## src/rtl/cache_bus_responder_if.sv

```systemverilog
// Cache-side request/return bus shared by the data cache and the memory responder.
interface cache_bus_responder_if;
  logic         rd_req;
  logic [2:0]   rd_type;
  logic [31:0]  rd_addr;
  logic         rd_rdy;
  logic         ret_valid;
  logic         ret_last;
  logic [31:0]  ret_data;
  logic         wr_req;
  logic [2:0]   wr_type;
  logic [31:0]  wr_addr;
  logic [3:0]   wr_wstrb;
  logic [127:0] wr_data;
  logic         wr_rdy;

  modport master (
    output rd_req, rd_type, rd_addr, wr_req, wr_type, wr_addr, wr_wstrb, wr_data,
    input  rd_rdy, ret_valid, ret_last, ret_data, wr_rdy
  );

  modport slave (
    input  rd_req, rd_type, rd_addr, wr_req, wr_type, wr_addr, wr_wstrb, wr_data,
    output rd_rdy, ret_valid, ret_last, ret_data, wr_rdy
  );
endinterface

```

## src/rtl/cache_bus_responder.sv

```systemverilog
// Memory-side responder for the data cache: line refills, write-backs and
// uncached accesses served from one single-port synchronous SRAM.
module cache_bus_responder #(
  parameter int unsigned ADDR_W = 14
) (
  input  logic                  clk,
  input  logic                  reset,
  cache_bus_responder_if.slave  bus,
  output logic                  sram_en,
  output logic [3:0]            sram_we,
  output logic [ADDR_W-1:0]     sram_addr,
  output logic [31:0]           sram_wdata,
  input  logic [31:0]           sram_rdata
);

  localparam logic [2:0] TYPE_LINE = 3'b100;

  typedef enum logic [1:0] {R_IDLE, R_ISSUE, R_DRAIN} rd_state_t;

  rd_state_t         rd_state;
  logic [1:0]        rd_beat;
  logic              rd_line;
  logic [ADDR_W-1:0] rd_word;
  logic              ret_valid_q;
  logic              ret_last_q;

  logic              wb_valid;
  logic              wb_issue;
  logic              wb_last;
  logic              wb_line;
  logic [ADDR_W-1:0] wb_word;
  logic [3:0]        wb_strb;
  logic [127:0]      wb_data;
  logic [1:0]        wb_beat;

  logic              sram_en_q;
  logic [3:0]        sram_we_q;

  logic              rd_acc;
  logic              wr_acc;
  logic              rd_last_beat;
  logic              rd_next;
  logic [1:0]        rd_beat_n;
  logic [ADDR_W-1:0] rd_word_n;

  logic              wr_pend;
  logic              w_line;
  logic [ADDR_W-1:0] w_word;
  logic [3:0]        w_strb;
  logic [127:0]      w_data;
  logic [1:0]        w_beat;

  logic              unused_addr_bits;

  assign unused_addr_bits = ^{bus.rd_addr[31:ADDR_W+2], bus.rd_addr[1:0],
                              bus.wr_addr[31:ADDR_W+2], bus.wr_addr[1:0]};

  // Writes win simultaneous requests and reads never overtake a buffered write.
  assign bus.wr_rdy = ~reset & ~wb_valid;
  assign bus.rd_rdy = ~reset & (rd_state == R_IDLE) & ~wb_valid & ~bus.wr_req;

  assign rd_acc       = bus.rd_req & bus.rd_rdy;
  assign wr_acc       = bus.wr_req & bus.wr_rdy;
  assign rd_last_beat = rd_line ? (rd_beat == 2'd3) : 1'b1;

  assign bus.ret_valid = ret_valid_q & ~reset;
  assign bus.ret_last  = ret_last_q & ~reset;
  assign bus.ret_data  = sram_rdata;
  assign sram_en       = sram_en_q & ~reset;
  assign sram_we       = sram_we_q & {4{~reset}};

  // Read beat that will own the SRAM port next cycle, if any.
  always_comb begin
    rd_next   = 1'b0;
    rd_beat_n = '0;
    rd_word_n = rd_word;
    if (rd_acc) begin
      rd_next   = 1'b1;
      rd_word_n = (bus.rd_type == TYPE_LINE) ? {bus.rd_addr[ADDR_W+1:4], 2'b00}
                                             : bus.rd_addr[ADDR_W+1:2];
    end else if ((rd_state == R_ISSUE) && !rd_last_beat) begin
      rd_next   = 1'b1;
      rd_beat_n = rd_beat + 2'd1;
    end
  end

  // Write-buffer view that includes a request being accepted this cycle, so a
  // write can start draining the very next cycle without a bubble.
  always_comb begin
    wr_pend = wr_acc | wb_issue;
    w_line  = wb_line;
    w_word  = wb_word;
    w_strb  = wb_strb;
    w_data  = wb_data;
    w_beat  = wb_beat;
    if (wr_acc) begin
      w_line = (bus.wr_type == TYPE_LINE);
      w_word = (bus.wr_type == TYPE_LINE) ? {bus.wr_addr[ADDR_W+1:4], 2'b00}
                                          : bus.wr_addr[ADDR_W+1:2];
      w_strb = bus.wr_wstrb;
      w_data = bus.wr_data;
      w_beat = '0;
    end
  end

  // Read FSM, write buffer and registered SRAM port; reads own the port while issuing.
  always_ff @(posedge clk) begin
    if (reset) begin
      rd_state    <= R_IDLE;
      rd_beat     <= '0;
      rd_line     <= 1'b0;
      rd_word     <= '0;
      ret_valid_q <= 1'b0;
      ret_last_q  <= 1'b0;
      wb_valid    <= 1'b0;
      wb_issue    <= 1'b0;
      wb_last     <= 1'b0;
      wb_line     <= 1'b0;
      wb_word     <= '0;
      wb_strb     <= '0;
      wb_data     <= '0;
      wb_beat     <= '0;
      sram_en_q   <= 1'b0;
      sram_we_q   <= '0;
      sram_addr   <= '0;
      sram_wdata  <= '0;
    end else begin
      case (rd_state)
        R_IDLE: begin
          if (rd_acc) begin
            rd_state <= R_ISSUE;
            rd_beat  <= '0;
            rd_line  <= (bus.rd_type == TYPE_LINE);
            rd_word  <= rd_word_n;
          end
        end
        R_ISSUE: begin
          if (rd_last_beat) rd_state <= R_DRAIN;
          else              rd_beat  <= rd_beat_n;
        end
        R_DRAIN: rd_state <= R_IDLE;
        default: rd_state <= R_IDLE;
      endcase

      ret_valid_q <= (rd_state == R_ISSUE);
      ret_last_q  <= (rd_state == R_ISSUE) && rd_last_beat;

      if (wr_acc) begin
        wb_valid <= 1'b1;
        wb_issue <= 1'b1;
        wb_line  <= w_line;
        wb_word  <= w_word;
        wb_strb  <= w_strb;
        wb_data  <= w_data;
        wb_beat  <= '0;
      end
      // The buffer frees only after its final write has actually been on the port.
      wb_last <= 1'b0;
      if (wb_last) wb_valid <= 1'b0;

      sram_en_q <= 1'b0;
      sram_we_q <= '0;
      if (rd_next) begin
        sram_en_q <= 1'b1;
        sram_addr <= {rd_word_n[ADDR_W-1:2], rd_word_n[1:0] | rd_beat_n};
      end else if (wr_pend) begin
        sram_en_q  <= 1'b1;
        sram_we_q  <= w_line ? 4'b1111 : w_strb;
        sram_addr  <= {w_word[ADDR_W-1:2], w_word[1:0] | w_beat};
        sram_wdata <= w_data[{w_beat, 5'd0} +: 32];
        wb_beat    <= w_beat + 2'd1;
        if (w_beat == (w_line ? 2'd3 : 2'd0)) begin
          wb_issue <= 1'b0;
          wb_last  <= 1'b1;
        end
      end
    end
  end

endmodule

```

## src/flat_wrapper.sv

```systemverilog
// flat-port wrapper written by rule: the top's interface ports become plain ports
module cache_bus_responder_flat 
#(
  parameter int unsigned ADDR_W = 14
)
  (clk, reset, sram_en, sram_we, sram_addr, sram_wdata, sram_rdata, bus_rd_req, bus_rd_type, bus_rd_addr, bus_wr_req, bus_wr_type, bus_wr_addr, bus_wr_wstrb, bus_wr_data, bus_rd_rdy, bus_ret_valid, bus_ret_last, bus_ret_data, bus_wr_rdy);
  cache_bus_responder_if bus_i ();
  input  logic clk;
  input  logic reset;
  output logic sram_en;
  output logic [3:0] sram_we;
  output logic [ADDR_W-1:0] sram_addr;
  output logic [31:0] sram_wdata;
  input  logic [31:0] sram_rdata;
  input wire logic [$bits(bus_i.rd_req)-1:0] bus_rd_req;
  input wire logic [$bits(bus_i.rd_type)-1:0] bus_rd_type;
  input wire logic [$bits(bus_i.rd_addr)-1:0] bus_rd_addr;
  input wire logic [$bits(bus_i.wr_req)-1:0] bus_wr_req;
  input wire logic [$bits(bus_i.wr_type)-1:0] bus_wr_type;
  input wire logic [$bits(bus_i.wr_addr)-1:0] bus_wr_addr;
  input wire logic [$bits(bus_i.wr_wstrb)-1:0] bus_wr_wstrb;
  input wire logic [$bits(bus_i.wr_data)-1:0] bus_wr_data;
  output wire logic [$bits(bus_i.rd_rdy)-1:0] bus_rd_rdy;
  output wire logic [$bits(bus_i.ret_valid)-1:0] bus_ret_valid;
  output wire logic [$bits(bus_i.ret_last)-1:0] bus_ret_last;
  output wire logic [$bits(bus_i.ret_data)-1:0] bus_ret_data;
  output wire logic [$bits(bus_i.wr_rdy)-1:0] bus_wr_rdy;
  assign bus_i.rd_req = bus_rd_req;
  assign bus_i.rd_type = bus_rd_type;
  assign bus_i.rd_addr = bus_rd_addr;
  assign bus_i.wr_req = bus_wr_req;
  assign bus_i.wr_type = bus_wr_type;
  assign bus_i.wr_addr = bus_wr_addr;
  assign bus_i.wr_wstrb = bus_wr_wstrb;
  assign bus_i.wr_data = bus_wr_data;
  assign bus_rd_rdy = bus_i.rd_rdy;
  assign bus_ret_valid = bus_i.ret_valid;
  assign bus_ret_last = bus_i.ret_last;
  assign bus_ret_data = bus_i.ret_data;
  assign bus_wr_rdy = bus_i.wr_rdy;
  cache_bus_responder #(.ADDR_W(ADDR_W)) u_core (.clk(clk), .reset(reset), .bus(bus_i), .sram_en(sram_en), .sram_we(sram_we), .sram_addr(sram_addr), .sram_wdata(sram_wdata), .sram_rdata(sram_rdata));
endmodule
```

## config.mk

```make
export PLATFORM = ihp-sg13g2
export DESIGN_NAME = cache_bus_responder_flat
export DESIGN_NICKNAME = d
export VERILOG_FILES = /design/src/rtl/cache_bus_responder_if.sv /design/src/rtl/cache_bus_responder.sv /design/src/flat_wrapper.sv
export SDC_FILE = /design/constraint.sdc
export NUM_CORES = 1
export LEC_CHECK = 0
export ABC_AREA = 1
export BUFFER_PORTS_ARGS = -buffer_cell sg13g2_buf_2
export CAP_MARGIN = 20
export CORE_MARGIN = 35
export CORE_UTILIZATION = 58
export CTS_BUF_LIST = sg13g2_buf_16
export DETAILED_ROUTE_END_ITERATION = 7
export PLACE_DENSITY = 0.91
export SYNTH_ARGS = -nofsm -noshare
export SYNTH_HDL_FRONTEND = slang
export SYNTH_SLANG_ARGS = --single-unit
```

## constraint.sdc

```tcl
create_clock -name clk -period 1.82 [get_ports clk]
set_input_delay 0.273 -clock clk [delete_from_list [all_inputs] [get_ports clk]]
set_output_delay 0.273 -clock clk [all_outputs]
set_load 0.05 [all_outputs]
```

# Word-level counts from Yosys, hierarchy flattened
# Index checks and enable logic that the tools add are counted.
# classes
add_sub_neg	2
n_eq_ne	8
shift	1
mux	32
n_bitwise	18
n_reduce_logical	12
# op_table
operator	n
two-way mux 128 bit	1
variable part select 128 x 8 -> 32 bit	1
two-way mux 14 bit	4
two-way mux 2 bit	12
two-way mux 1 bit	11
bitwise AND 1 bit	9
two-way mux 4 bit	2
case mux 2 bit (2 select lines)	2
== test 3 bit, second input constant	2
AND reduction 2 bit	3
inverter 1 bit	5
adder 2 x 1 -> 2 bit, second input constant	2
bitwise AND 4 bit	1
inequality test 2 x 1 -> 1 bit, second input constant	2
OR 2 bit	2
nonzero test 2 bit	2
AND reduction 3 bit	1
OR reduction 3 bit	1
== test 2 x 1 -> 1 bit, second input constant	1
== test 2 bit	1
== test 2 bit, second input constant	1
logical AND 1 bit	2
zero test 2 bit	1
inequality test 2 bit, second input constant	1
other kinds (3)	3
# word_totals
regBits	224
inputBits	238
output_inout_bits	87
word_cells	91

# Longest topological paths before layout
# Gate-level depths: netlist of run 1.
# depth
ltp_word	9
mapped_depth	12
depth_no_buf	9

# Worst setup path before layout of run 1
# OpenSTA, ideal clock, no wires.
# synth_timing
path_kind	input -> register
from	input port reset
to	register u_core.sram_wdata[10]
setup_ns	0.123
arrival_ns	1.150
required_ns	1.697
setup_slack_ns	0.546
cell_stages	11
n_path_buf	3
path_cell_list	nor2_2 > nand2_1 > buf_4 > nand2_1 > buf_4 > inv_4 > buf_2 > a21oi_1 > nand2_1 > nand2_1 > a21oi_1
# synth_between
elab_chain_len	8
word_cells_on_any_way	14
classes_between	1 x shift; 3 x mux; 9 x bitwise; 1 x reduce/logical
# synth_rtl
item	line	source
start, declared	flat_wrapper.sv:9	input logic reset;
parallel branches: the longest is 8 deep, another holds two-way mux 128 bit	--	
end signal, assigned	cache_bus_responder.sv:170	sram_wdata <= w_data[{w_beat, 5'd0} +: 32];
end, declared	cache_bus_responder.sv:12	output logic [31:0] sram_wdata,
# Several ways; the timed one is not identified.
# A chain may end at the register's enable or synchronous reset.

# Worst setup path in the final report of run 1
# layout_timing
from	register u_core.wb_valid
to	register u_core.sram_addr[7]
# layout_between
elab_chain_len	6
word_cells_on_any_way	13
classes_between	5 x mux; 7 x bitwise; 1 x reduce/logical
# layout_rtl
item	line	source
start, declared	cache_bus_responder.sv:27	logic wb_valid;
start signal, assigned	cache_bus_responder.sv:115	wb_valid <= 1'b0;
start signal, assigned	cache_bus_responder.sv:149	wb_valid <= 1'b1;
start signal, assigned	cache_bus_responder.sv:159	if (wb_last) wb_valid <= 1'b0;
inverter 1 bit *	cache_bus_responder.sv:59, cache_bus_responder.sv:60	
bitwise AND 1 bit (on tied branches)	cache_bus_responder.sv:59, cache_bus_responder.sv:60	
bitwise AND 1 bit (on tied branches)	cache_bus_responder.sv:63, cache_bus_responder.sv:60	
two-way mux 14 bit / bitwise AND 1 bit (equally long branches)	cache_bus_responder.sv:96, cache_bus_responder.sv:62	
two-way mux 14 bit (tied with other cells)	cache_bus_responder.sv:166	end else if (wr_pend) begin
two-way mux 14 bit / nonzero test 2 bit (equally long branches)	--	
end signal, assigned	cache_bus_responder.sv:165	sram_addr <= {rd_word_n[ADDR_W-1:2], rd_word_n[1:0] | rd_beat_n};
end signal, assigned	cache_bus_responder.sv:169	sram_addr <= {w_word[ADDR_W-1:2], w_word[1:0] | w_beat};
end, declared	cache_bus_responder.sv:11	output logic [ADDR_W-1:0] sram_addr,
# Every way passes the cells marked *; elsewhere a longest branch is shown, timed or not. The select of a mux whose other input is x is not followed.

==> results of run 1 <==
## final cells by class
cell class | count | area (um^2)
flip-flops and latches | 224 | 11000
fillers | 1496 | 8590
repair buffers | 378 | 3250
inverters | 128 | 711
multi-input cells | 805 | 6890
clock buffers | 33 | 1500
tie cells | 224 | 1630
## per-stage QoR
step                      utilization, %  setup slack, ns
after floorplan                        -            0.546
after global placement              69.9            0.213
after detailed placement            69.9            0.208
after CTS                           74.4            0.326
after global routing                74.4            0.162
final                               74.4            0.289
## how the worst max path moves through the flow
stage | depth (start not counted) | end
final | 8 | u_core.sram_addr[7]$_SDFFE_PP0P_
after floorplan | 11 | u_core.sram_wdata[10]$_SDFFE_PP0P_
after global routing | 8 | u_core.sram_addr[12]$_SDFFE_PP0P_
after CTS | 9 | u_core.sram_wdata[1]$_SDFFE_PP0P_
after global placement | 8 | u_core.wb_data[98]$_SDFFE_PP0P_
after detailed placement | 11 | u_core.sram_wdata[30]$_SDFFE_PP0P_
## cell usage in the layout (no fill, tap or decap), types with 4 or more instances in the layout
master and instances:
buf_8 4, and2_1 40, nand3_1 81, tiehi 224, buf_16 33, inv_1 124
nor2b_1 11, buf_1 138, o21ai_1 213, nor2_2 5, nand2_1 203, nand2b_1 49
buf_2 234, nor2_1 65, a21oi_1 118, nor3_1 7, dfrbpq_1 224
## metal layers
metal,part of all wire [%],routed length [um]
Metal2,55,26100
Metal3,40,19100
Metal4,4.2,1980
Metal5,0.0064,3
## report_power, final
part / switching (mW) / total [mW] / internal, mW
Combinational: 0.686 / 1.06 / 0.369
Clock: 1.39 / 4.03 / 2.64
Sequential: 0.0812 / 7.12 / 7.03
## registers in the layout, summed over array words and instances (netlist names), 2 cells and up
name and count:
u_core.rd_beat 2, u_core.rd_state 2, u_core.rd_word 14, u_core.sram_addr 14, u_core.sram_wdata 32, u_core.sram_we_q 4, u_core.wb_beat 2, u_core.wb_data 128
u_core.wb_strb 4, u_core.wb_word 14
## worst min-delay path, stage by stage
cell and delay, ns:
buf_2 0.06, inv_1 0.03, o21ai_1 0.05
## kinds of logic after synthesis
| family | count (synthesis) | synth area share, % |
|---|---|---|
| mux | 2 | 0.183 |
| buf+inv | 252 | 10.1 |
| other cells | 1 | 0.0365 |
| compound gates | 334 | 15.3 |
| simple gates | 469 | 19.2 |
| flops | 224 | 55.2 |
==> metrics.csv, run 1 <==
stage,metric,value,unit
clock_tree,clockRootBuffer,buf_16,
placement,dpl-instance-area,23400,um^2
placement,port_buffers,224,
timing,rsz0062_at_grt,no,
clock_tree,ctsResizeCount,0,
min_path,hp-class,primary input to register,
global_routing,metal3_usage,13.5,%
timing,slew_violations,0,
global_routing,grt_pass1_vias,9763,
timing,setup-violations-final,0,
critical_path,crit_arrival,1.66,ns
synthesis,ys_seq_area_share,55.2,%
min_path,worstHoldStart,bus_wr_data[35],
clock_tree,clk_pin_slew,0.02,ns
synthesis,yosysMostFrequentCell,dfrbpq_1,
global_routing,grtUsagemetal2,24.6,%
drt,vias,9870,
timing,drv_fanout,0,
flow_run,maxCapViolCount,0,
timing,period_share,84.1,%
finish,diodes,0,
synthesis,yosysWarnings,1,
finish,finalInstanceArea,24900,um^2
floorplan,nWellTaps,0,
synthesis,synth_cells,1282,
synthesis,synth_area_leaders,"dfrbpq_1 55%, o21ai_1 9.7%, nand2_1 7.4%",
finish,drive_gt1_share,16.0,%
clock_tree,cts_tree,built,
finish,area_growth,25.5,%
floorplan,fp.dieW,255,um
floorplan,start_util,59.3,%
min_path,hold_depth,3,
critical_path,worstReg2RegStart,u_core.wb_valid$_SDFFE_PP0P_,
global_routing,grt_use_metal4,0.189,%
floorplan,fp-row-count,48,
floorplan,core,33500,um^2
synthesis,yosysTopAreaCell,dfrbpq_1,
critical_path,cp-startpoint,u_core.wb_valid$_SDFFE_PP0P_,
synthesis,netlist.area_leader.share,55.2,%
drt,via_per_inst,5.51,
critical_path,required,1.95,ns
global_routing,grtUsageTotal,9.26,%
critical_path,rr_worst_depth,8,
critical_path,cp-end-kind,register,
critical_path,cp_cell_sequence,nor2_1 > nand3_1 > buf_1 > buf_1 > buf_1 > o21ai_1 > nand3_1 > nand3_1,
pwr,fin_total_pwr,12.2,mW
drt,drc,0,
timing,final-hold-violation-count,0,
critical_path,reg2reg_setup_slack,0.29,ns
clock_tree,ctsHoldBuffers,0,
drt,postRouteAntennaNets,0,
pwr,vdd_ir_drop_max,0.00807,V
timing,timing.setup.tns,0,ns
drt,wl,47100,um
synthesis,synth_common_cells,"224 x dfrbpq_1, 213 x o21ai_1, 203 x nand2_1",
global_routing,grt_max_degree,9,
pwr,power.leakage,696,nW
critical_path,r2r-end,u_core.sram_addr[7]$_SDFFE_PP0P_,
synthesis,synth-main-ff-cell,dfrbpq_1,
outcome,status,finished clean,
floorplan,dieArea,65100,um^2
clock_tree,worstSkewPairLatency,0.25,ns
placement,dpl.hpwl,38200,um
clock_tree,htree_levels,2,
placement,place.gp.congestion,0.539,
synthesis,ys_seq_elements,224,
timing,fmax,653,MHz
floorplan,ios,325,
global_routing,grt.overflow.total,0,
clock_tree,clock_sinks,224,
critical_path,critPathTopFamily,buffers and inverters,
synthesis,yosysUniqueCellTypes,26,
min_path,hold_end,u_core.wb_data[35]$_SDFFE_PP0P_,
floorplan,die_h,255,um
timing,max_slew_margin,87.4,%
pwr,p_per_area,489,nW/um^2
critical_path,cp_max_fo,8,
finish,num-nets-final,2032,
placement,place_inst,1759,
global_routing,busiest_layer,Metal2,
global_routing,antenna_found_initial,0,
drt,wl_per_cell,26.3,um
critical_path,worst_path_max_delay_cell,dfrbpq_1,
timing,max_slew.worst_pin.slew,0.315,ns
global_routing,grt_pass1_wl,70400,um
critical_path,critPathBufInv,3,
drt,dr.pass1.iters,5,
timing,period_minus_slack,1.53,ns
critical_path,startpoint_type,register,
finish,stdcell_count,1792,
timing,hold_ws,0.200,ns
critical_path,cp_slowest_stage_delay,0.20,ns
drt,drt_iter0_markers,679,
critical_path,crit_type,register to register,
clock_tree,cts_setup_buffers,0,
synthesis,synth_area,19900,um^2
clock_tree,cts_buffers,33,
timing,clock_skew,0.00338,ns
clock_tree,cts_buffer_depth,3,
synthesis,syn_area_per_cell,15.5,um^2
No activity file was read; power rests on OpenSTA's default activity.
==> run 2, diff against run 1 <==
--- a/config.mk
+++ b/config.mk
@@ -5,14 +5,14 @@
 export SDC_FILE = /design/constraint.sdc
 export NUM_CORES = 1
 export LEC_CHECK = 0
-export ABC_AREA = 1
+export ABC_AREA = 0
 export BUFFER_PORTS_ARGS = -buffer_cell sg13g2_buf_2
 export CAP_MARGIN = 20
 export CORE_MARGIN = 35
-export CORE_UTILIZATION = 58
+export CORE_UTILIZATION = 48
 export CTS_BUF_LIST = sg13g2_buf_16
 export DETAILED_ROUTE_END_ITERATION = 7
-export PLACE_DENSITY = 0.91
+export PLACE_DENSITY = 0.81
 export SYNTH_ARGS = -nofsm -noshare
 export SYNTH_HDL_FRONTEND = slang
 export SYNTH_SLANG_ARGS = --single-unit
==> constraint.sdc (replaced) <==
create_clock -name clk -period 1.4 [get_ports clk]
set_input_delay 0.21 -clock clk [delete_from_list [all_inputs] [get_ports clk]]
set_output_delay 0.21 -clock clk [all_outputs]
set_load 0.05 [all_outputs]
==> metrics.csv, run 2 <==
stage,metric,value,unit,change
clock_tree,clockRootBuffer,buf_16,,
timing,setup-violations-final,0,,unchanged
timing,period_share,92.6,%,
global_routing,grt_pass1_vias,9678,,-0.87%
drt,drt_iter0_markers,414,,-39%
critical_path,worstReg2RegStart,u_core.wb_valid$_SDFFE_PP0P_,,
drt,via_per_inst,5.65,,+2.5%
synthesis,yosysWarnings,1,,unchanged
flow_run,maxCapViolCount,0,,unchanged
synthesis,synth_comb_area_leader,simple AND/OR/NAND/NOR gates,,
floorplan,core,39700,um^2,+18%
drt,postRouteAntennaNets,0,,unchanged
clock_tree,worstSkewPairLatency,0.25,ns,about the same
floorplan,dieArea,74200,um^2,+14%
synthesis,synth_xor_area_share,0.148,%,+0.15 points
placement,dpl.hpwl,38800,um,+1.6%
floorplan,start_util,49.5,%,-9.8 points
clock_tree,cts_buffer_depth,3,,unchanged
outcome,status,finished clean,,
finish,multiInputGateArea,7430,um^2,+7.9%
synthesis,synth_common_cells,"325 x nand2_1, 224 x dfrbpq_1, 169 x a21oi_1",,
finish,largestRegisters,"u_core.wb_data (128), u_core.sram_wdata (32)",,
timing,clock_skew,0.00682,ns,+0.00344 ns
timing,max_slew_margin,88.9,%,+1.5 points
finish,final_cell_mix,"324 x nand2_1, 254 x buf_2, 224 x dfrbpq_1, 224 x tiehi, 169 x a21oi_1",,
pwr,fin_total_pwr,15.9,mW,+30%
pwr,vdd_ir_drop_max,0.0223,V,+180%
clock_tree,clk_pin_slew,0.03,ns,about the same
global_routing,grt.overflow.total,0,,unchanged
synthesis,synth_area_leaders,"dfrbpq_1 56%, nand2_1 12%, a21oi_1 7.8%",,
critical_path,cp-startpoint,u_core.wb_valid$_SDFFE_PP0P_,,
global_routing,grtUsageTotal,8.19,%,-1.1 points
critical_path,crit_arrival,1.09,ns,-0.57 ns
floorplan,ios,325,,unchanged
finish,seqCellArea,11000,um^2,unchanged
drt,wl_metal4,1460,um,-26%
clock_tree,cts_tree,built,,
drt,dr_wl_metal3,20200,um,+6.1%
finish,regMostFlops,u_core.wb_data,,
synthesis,synthMuxAreaShare,6.21,%,+6.0 points
clock_tree,cts_buffers,33,,unchanged
timing,final-hold-violation-count,0,,unchanged
global_routing,antenna_found_initial,0,,unchanged
min_path,worstHoldStart,bus_wr_data[53],,
clock_tree,htree_levels,2,,unchanged
placement,port_buffers,224,,unchanged
finish,final_common_cell,nand2_1,,
synthesis,synth-main-ff-cell,dfrbpq_1,,
timing,period_minus_slack,1.30,ns,
timing,slew_violations,0,,unchanged
drt,dr.pass1.iters,5,,unchanged
finish,finalCoreUtilization,63.1,%,-11 points
finish,finalInstanceArea,25100,um^2,+0.55%
critical_path,required,1.19,ns,-0.76 ns
synthesis,synth_cells,1125,,-12%
drt,wl_metal2,25900,um,-0.61%
timing,drv_fanout,0,,unchanged
placement,dpl-instance-area,23500,um^2,+0.39%
synthesis,netlist.area_leader.share,55.9,%,+0.63 points
floorplan,fp-row-count,52,,+8.3%
synthesis,synth_compound_area_share,15.6,%,+0.36 points
global_routing,grt_pass1_wl,70200,um,-0.34%
clock_tree,clock_sinks,224,,unchanged
drt,top_layer_used,Metal5,,
floorplan,fp.dieW,272,um,+6.7%
finish,num-nets-final,1883,,-7.3%
pwr,p_per_area,633,nW/um^2,+30%
critical_path,cp-end-kind,output pin,,
floorplan,die_h,272,um,+6.7%
critical_path,crit_type,register to output pin,,
drt,wl,47600,um,+1.0%
synthesis,synthSimpleGateAreaFrac,15.7,%,-3.5 points
finish,diodes,0,,unchanged
synthesis,synth_area,19600,um^2,-1.1%
placement,place.gp.congestion,0.540,,+0.24%
critical_path,startpoint_type,register,,
critical_path,cp_max_fo,6,,-2
drt,drc,0,,unchanged
synthesis,ys_seq_area_share,55.9,%,+0.63 points
synthesis,yosysMostFrequentCell,nand2_1,,
drt,wl_per_cell,29.0,um,+10%
pwr,power.leakage,1060,nW,+53%
min_path,hp-class,primary input to register,,
finish,largest_register_ffs,128,,unchanged
synthesis,ys_seq_elements,224,,unchanged
synthesis,syn_area_per_cell,17.5,um^2,+13%
finish,drive_gt1_share,19.3,%,+3.3 points
global_routing,grt_max_degree,9,,unchanged
floorplan,nWellTaps,0,,unchanged
timing,timing.setup.tns,0,ns,unchanged
synthesis,yosysTopAreaCell,dfrbpq_1,,
timing,max_slew.worst_pin.slew,0.278,ns,-0.0373 ns
synthesis,yosysUniqueCellTypes,30,,+15%
timing,fmax,771,MHz,
finish,area_growth,27.7,%,
finish,fillers,1996,,+33%
drt,vias,9280,,-6.0%
==> run 2: cell count changes in the layout (fill, tap and decap cells not counted), moves of 21 or more <==
cell,before,now
nand2_1,203,324
inv_1,124,10
o21ai_1,213,121
nand3_1,81,10
a21oi_1,118,169
nand2b_1,49,1
nor2_1,65,26
and2_1,40,5
mux4_1,0,32
buf_1,138,117
==> run 2: metal layers <==
layer	GRT usage (%)	vias to the layer above
Metal1	-	4853
Metal2	20.6	4218
Metal3	12.6	207
Metal4	0.427	2
Metal5	0	-
==> run 2: kinds of logic after synthesis <==
logic type,Yosys count
other,1
multiplexers,32
buffers and inverters,137
AO/OA/AOI/OAI,323
flip-flops,224
XOR/XNOR,2
AND/OR/NAND/NOR,406
==> run 2: worst paths after layout <==
check	slack (ns)	to	cells past startpoint
max	0.10	bus_wr_rdy	5
min	0.12	u_core.wb_data[53]$_SDFFE_PP0P_	3
max reg2reg	0.11	u_core.sram_addr[10]$_SDFFE_PP0P_	7
min reg2reg	0.25	u_core.wb_valid$_SDFFE_PP0P_	1
==> run 2: final cells by class <==
| type | count | share of cell area [%] |
|---|---|---|
| tie cells | 224 | 6.48 |
| repair buffers | 388 | 13.9 |
| inverters | 11 | 0.246 |
| clock buffers | 33 | 5.97 |
| flip-flops and latches | 224 | 43.8 |
| multi-input cells | 763 | 29.6 |
==> run 2: worst max-delay path: stages (launching register included) <==
cell      delay (ns)
dfrbpq_1        0.22
or2_1           0.16
inv_2           0.08
buf_1           0.10
buf_1           0.12
buf_4           0.15
==> run 2: per-stage QoR <==
step | std cells | setup WS, ns | hold WS (ns)
6_report | 1643 | 0.103 | 0.122
5_1_grt | 1643 | -0.00374 | 0.0921
4_1_cts | 1642 | 0.0524 | 0.0855
3_5_place_dp | 1609 | 0.0330 | 0.245
3_3_place_gp | 1609 | 0.0331 | 0.247
2_1_floorplan | 1348 | 0.215 | 0.222
==> run 2: where the power goes <==
group / switching, mW / total, mW / internal (mW)
Sequential: 0.128 / 9.24 / 9.11
Combinational: 0.818 / 1.40 / 0.582
Clock: 1.82 / 5.24 / 3.43
==> run 2: timing repair <==
item / 4_1_cts / 5_1_grt
hold buffers: 0 / 0
gates resized for setup: 0 / 7
endpoints found under the setup margin: 0 / 27
setup buffers: 0 / 1
==> run 3, diff against run 2 <==
--- a/config.mk
+++ b/config.mk
@@ -13,6 +13,7 @@
 export CTS_BUF_LIST = sg13g2_buf_16
 export DETAILED_ROUTE_END_ITERATION = 7
 export PLACE_DENSITY = 0.81
+export SETUP_SLACK_MARGIN = 0.3
 export SYNTH_ARGS = -nofsm -noshare
 export SYNTH_HDL_FRONTEND = slang
 export SYNTH_SLANG_ARGS = --single-unit
==> metrics.csv, run 3 (synthesis results as in run 2) <==
stage,metric,value,unit,change
drt,dr.pass1.iters,4,,-1
global_routing,antenna_found_initial,0,,unchanged
finish,num-nets-final,1940,,+3.0%
outcome,status,finished clean,,
finish,final_common_cell,buf_2,,
placement,dpl-instance-area,23900,um^2,+1.4%
placement,dpl.hpwl,39600,um,+1.9%
placement,place_inst,1618,,+0.56%
critical_path,required,1.52,ns,+0.33 ns
clock_tree,clk_pin_slew,0.02,ns,about the same
floorplan,ios,325,,unchanged
pwr,vdd_ir_drop_max,0.0166,V,-26%
clock_tree,worstSkewPairLatency,0.25,ns,about the same
finish,fillers,1502,,-25%
timing,drv_fanout,0,,unchanged
global_routing,grt_pass1_wl,73300,um,+4.4%
timing,fmax,805,MHz,+4.3%
timing,period_minus_slack,1.24,ns,-0.0540 ns
min_path,hp-class,primary input to register,,
global_routing,grtUsageTotal,8.55,%,+0.36 points
timing,period_share,88.8,%,-3.9 points
timing,slew_violations,0,,unchanged
timing,max_slew_margin,89.1,%,+0.14 points
finish,stdcell_count,1700,,+3.5%
drt,drt_iter0_markers,720,,+74%
floorplan,die_h,272,um,unchanged
critical_path,crit_type,register to register,,
finish,finalCoreUtilization,73.5,%,+10 points
clock_tree,htree_levels,2,,unchanged
pwr,power.leakage,962,nW,-9.6%
finish,area_growth,48.6,%,
placement,port_buffers,224,,unchanged
floorplan,start_util,49.5,%,unchanged
drt,vias,10165,,+9.5%
finish,drive_gt1_share,40.4,%,+21 points
global_routing,grt_pass1_vias,9859,,+1.9%
timing,clock_skew,0.00712,ns,+0.000308 ns
global_routing,grt_max_degree,9,,unchanged
clock_tree,cts_tree,built,,
timing,hold_ws,0.125,ns,+0.00294 ns
critical_path,startpoint_type,register,,
critical_path,cp-end-kind,register,,
floorplan,fp-row-count,52,,unchanged
pwr,fin_total_pwr,16.5,mW,+4.1%
drt,wl,55200,um,+16%
drt,postRouteAntennaNets,0,,unchanged
clock_tree,clock_sinks,224,,unchanged
timing,final-hold-violation-count,0,,unchanged
critical_path,crit_arrival,1.36,ns,+0.27 ns
floorplan,nWellTaps,0,,unchanged
flow_run,maxCapViolCount,0,,unchanged
global_routing,grt.overflow.total,0,,unchanged
floorplan,fp.dieW,272,um,unchanged
timing,rsz0062_at_grt,yes,,
finish,largest_register_ffs,128,,unchanged
clock_tree,ctsHoldBuffers,0,,unchanged
timing,setup-violations-final,0,,unchanged
clock_tree,cts_buffer_depth,3,,unchanged
finish,finalInstanceArea,29200,um^2,+16%
clock_tree,cts_buffers,33,,unchanged
floorplan,dieArea,74200,um^2,unchanged
finish,regMostFlops,u_core.wb_data,,
floorplan,core,39700,um^2,unchanged
placement,place.gp.congestion,0.541,,+0.19%
finish,diodes,0,,unchanged
finish,final_cell_mix,"253 x buf_2, 224 x tiehi, 219 x dfrbpq_1",,
critical_path,cp_max_fo,8,,+2
clock_tree,clockRootBuffer,buf_16,,
pwr,p_per_area,566,nW/um^2,-11%
drt,wl_per_cell,32.5,um,+12%
finish,largestRegisters,"u_core.wb_data (128), u_core.sram_wdata (32)",,
drt,via_per_inst,5.98,,+5.9%
drt,drc,0,,unchanged
timing,max_slew.worst_pin.slew,0.275,ns,-0.00355 ns
-- run 3: cell count changes in the layout (fill, tap and decap cells not counted), sizes merged --
cell and change:
buf +57
-- run 3: per-layer routing --
metal   GRT usage [%]  routed length (um)
Metal2           22.2               30500
Metal4          0.282                3220
Metal3           12.8               21500
Metal5              0                   0
-- run 3: final cells by class --
type                            instances  area (um^2)  share of cell area (%)
Sequential cell                       224        11000                    37.6
Multi-Input combinational cell        763         8660                    29.7
Timing Repair Buffer                  445         6360                    21.8
Tie cell                              224         1630                    5.57
Clock buffer                           33         1500                    5.13
Inverter                               11         65.3                   0.224
-- run 3: timing repair --
item,in CTS,in global routing
endpoints found under the setup margin,212,215
pin swaps,59,173
gates resized for setup,207,286
endpoints found under the hold margin,0,0
setup buffers,20,29
-- run 3: worst paths after layout --
kind	from	to	slack [ns]	depth (start not counted)
setup / recovery	u_core.wb_valid$_SDFFE_PP0P_	u_core.wb_data[43]$_SDFFE_PP0P_	0.16	10
hold / removal	bus_wr_data[113]	u_core.wb_data[113]$_SDFFE_PP0P_	0.12	3
setup reg to reg	u_core.wb_valid$_SDFFE_PP0P_	u_core.wb_data[43]$_SDFFE_PP0P_	0.16	10
hold reg to reg	u_core.wb_last$_SDFF_PP0_	u_core.wb_valid$_SDFFE_PP0P_	0.23	1
-- run 3: power breakdown --
part	internal [mW]	switching, mW	total (mW)
Sequential	9.11	0.136	9.25
Clock	3.43	1.84	5.27
Combinational	0.981	1.03	2.01
Total	13.5	3.01	16.5
-- run 3: through the flow --
| step | setup slack [ns] | TNS, ns |
|---|---|---|
| 3_3_place_gp | -0.0377 | -0.681 |
| 5_1_grt | 0.0592 | 0 |
| 4_1_cts | 0.235 | 0 |
| 3_5_place_dp | -0.0881 | -1.57 |
| 6_report | 0.157 | 0 |
| 2_1_floorplan | 0.221 | 0 |
-- run 3: worst max-delay path, stage by stage, from the launching register on --
cell and delay (ns):
dfrbpq_2 0.19, or2_1 0.15, buf_1 0.09, buf_2 0.08, nor2_2 0.09, buf_8 0.12
buf_16 0.09, buf_8 0.08, buf_16 0.07, buf_2 0.07, o21ai_1 0.08
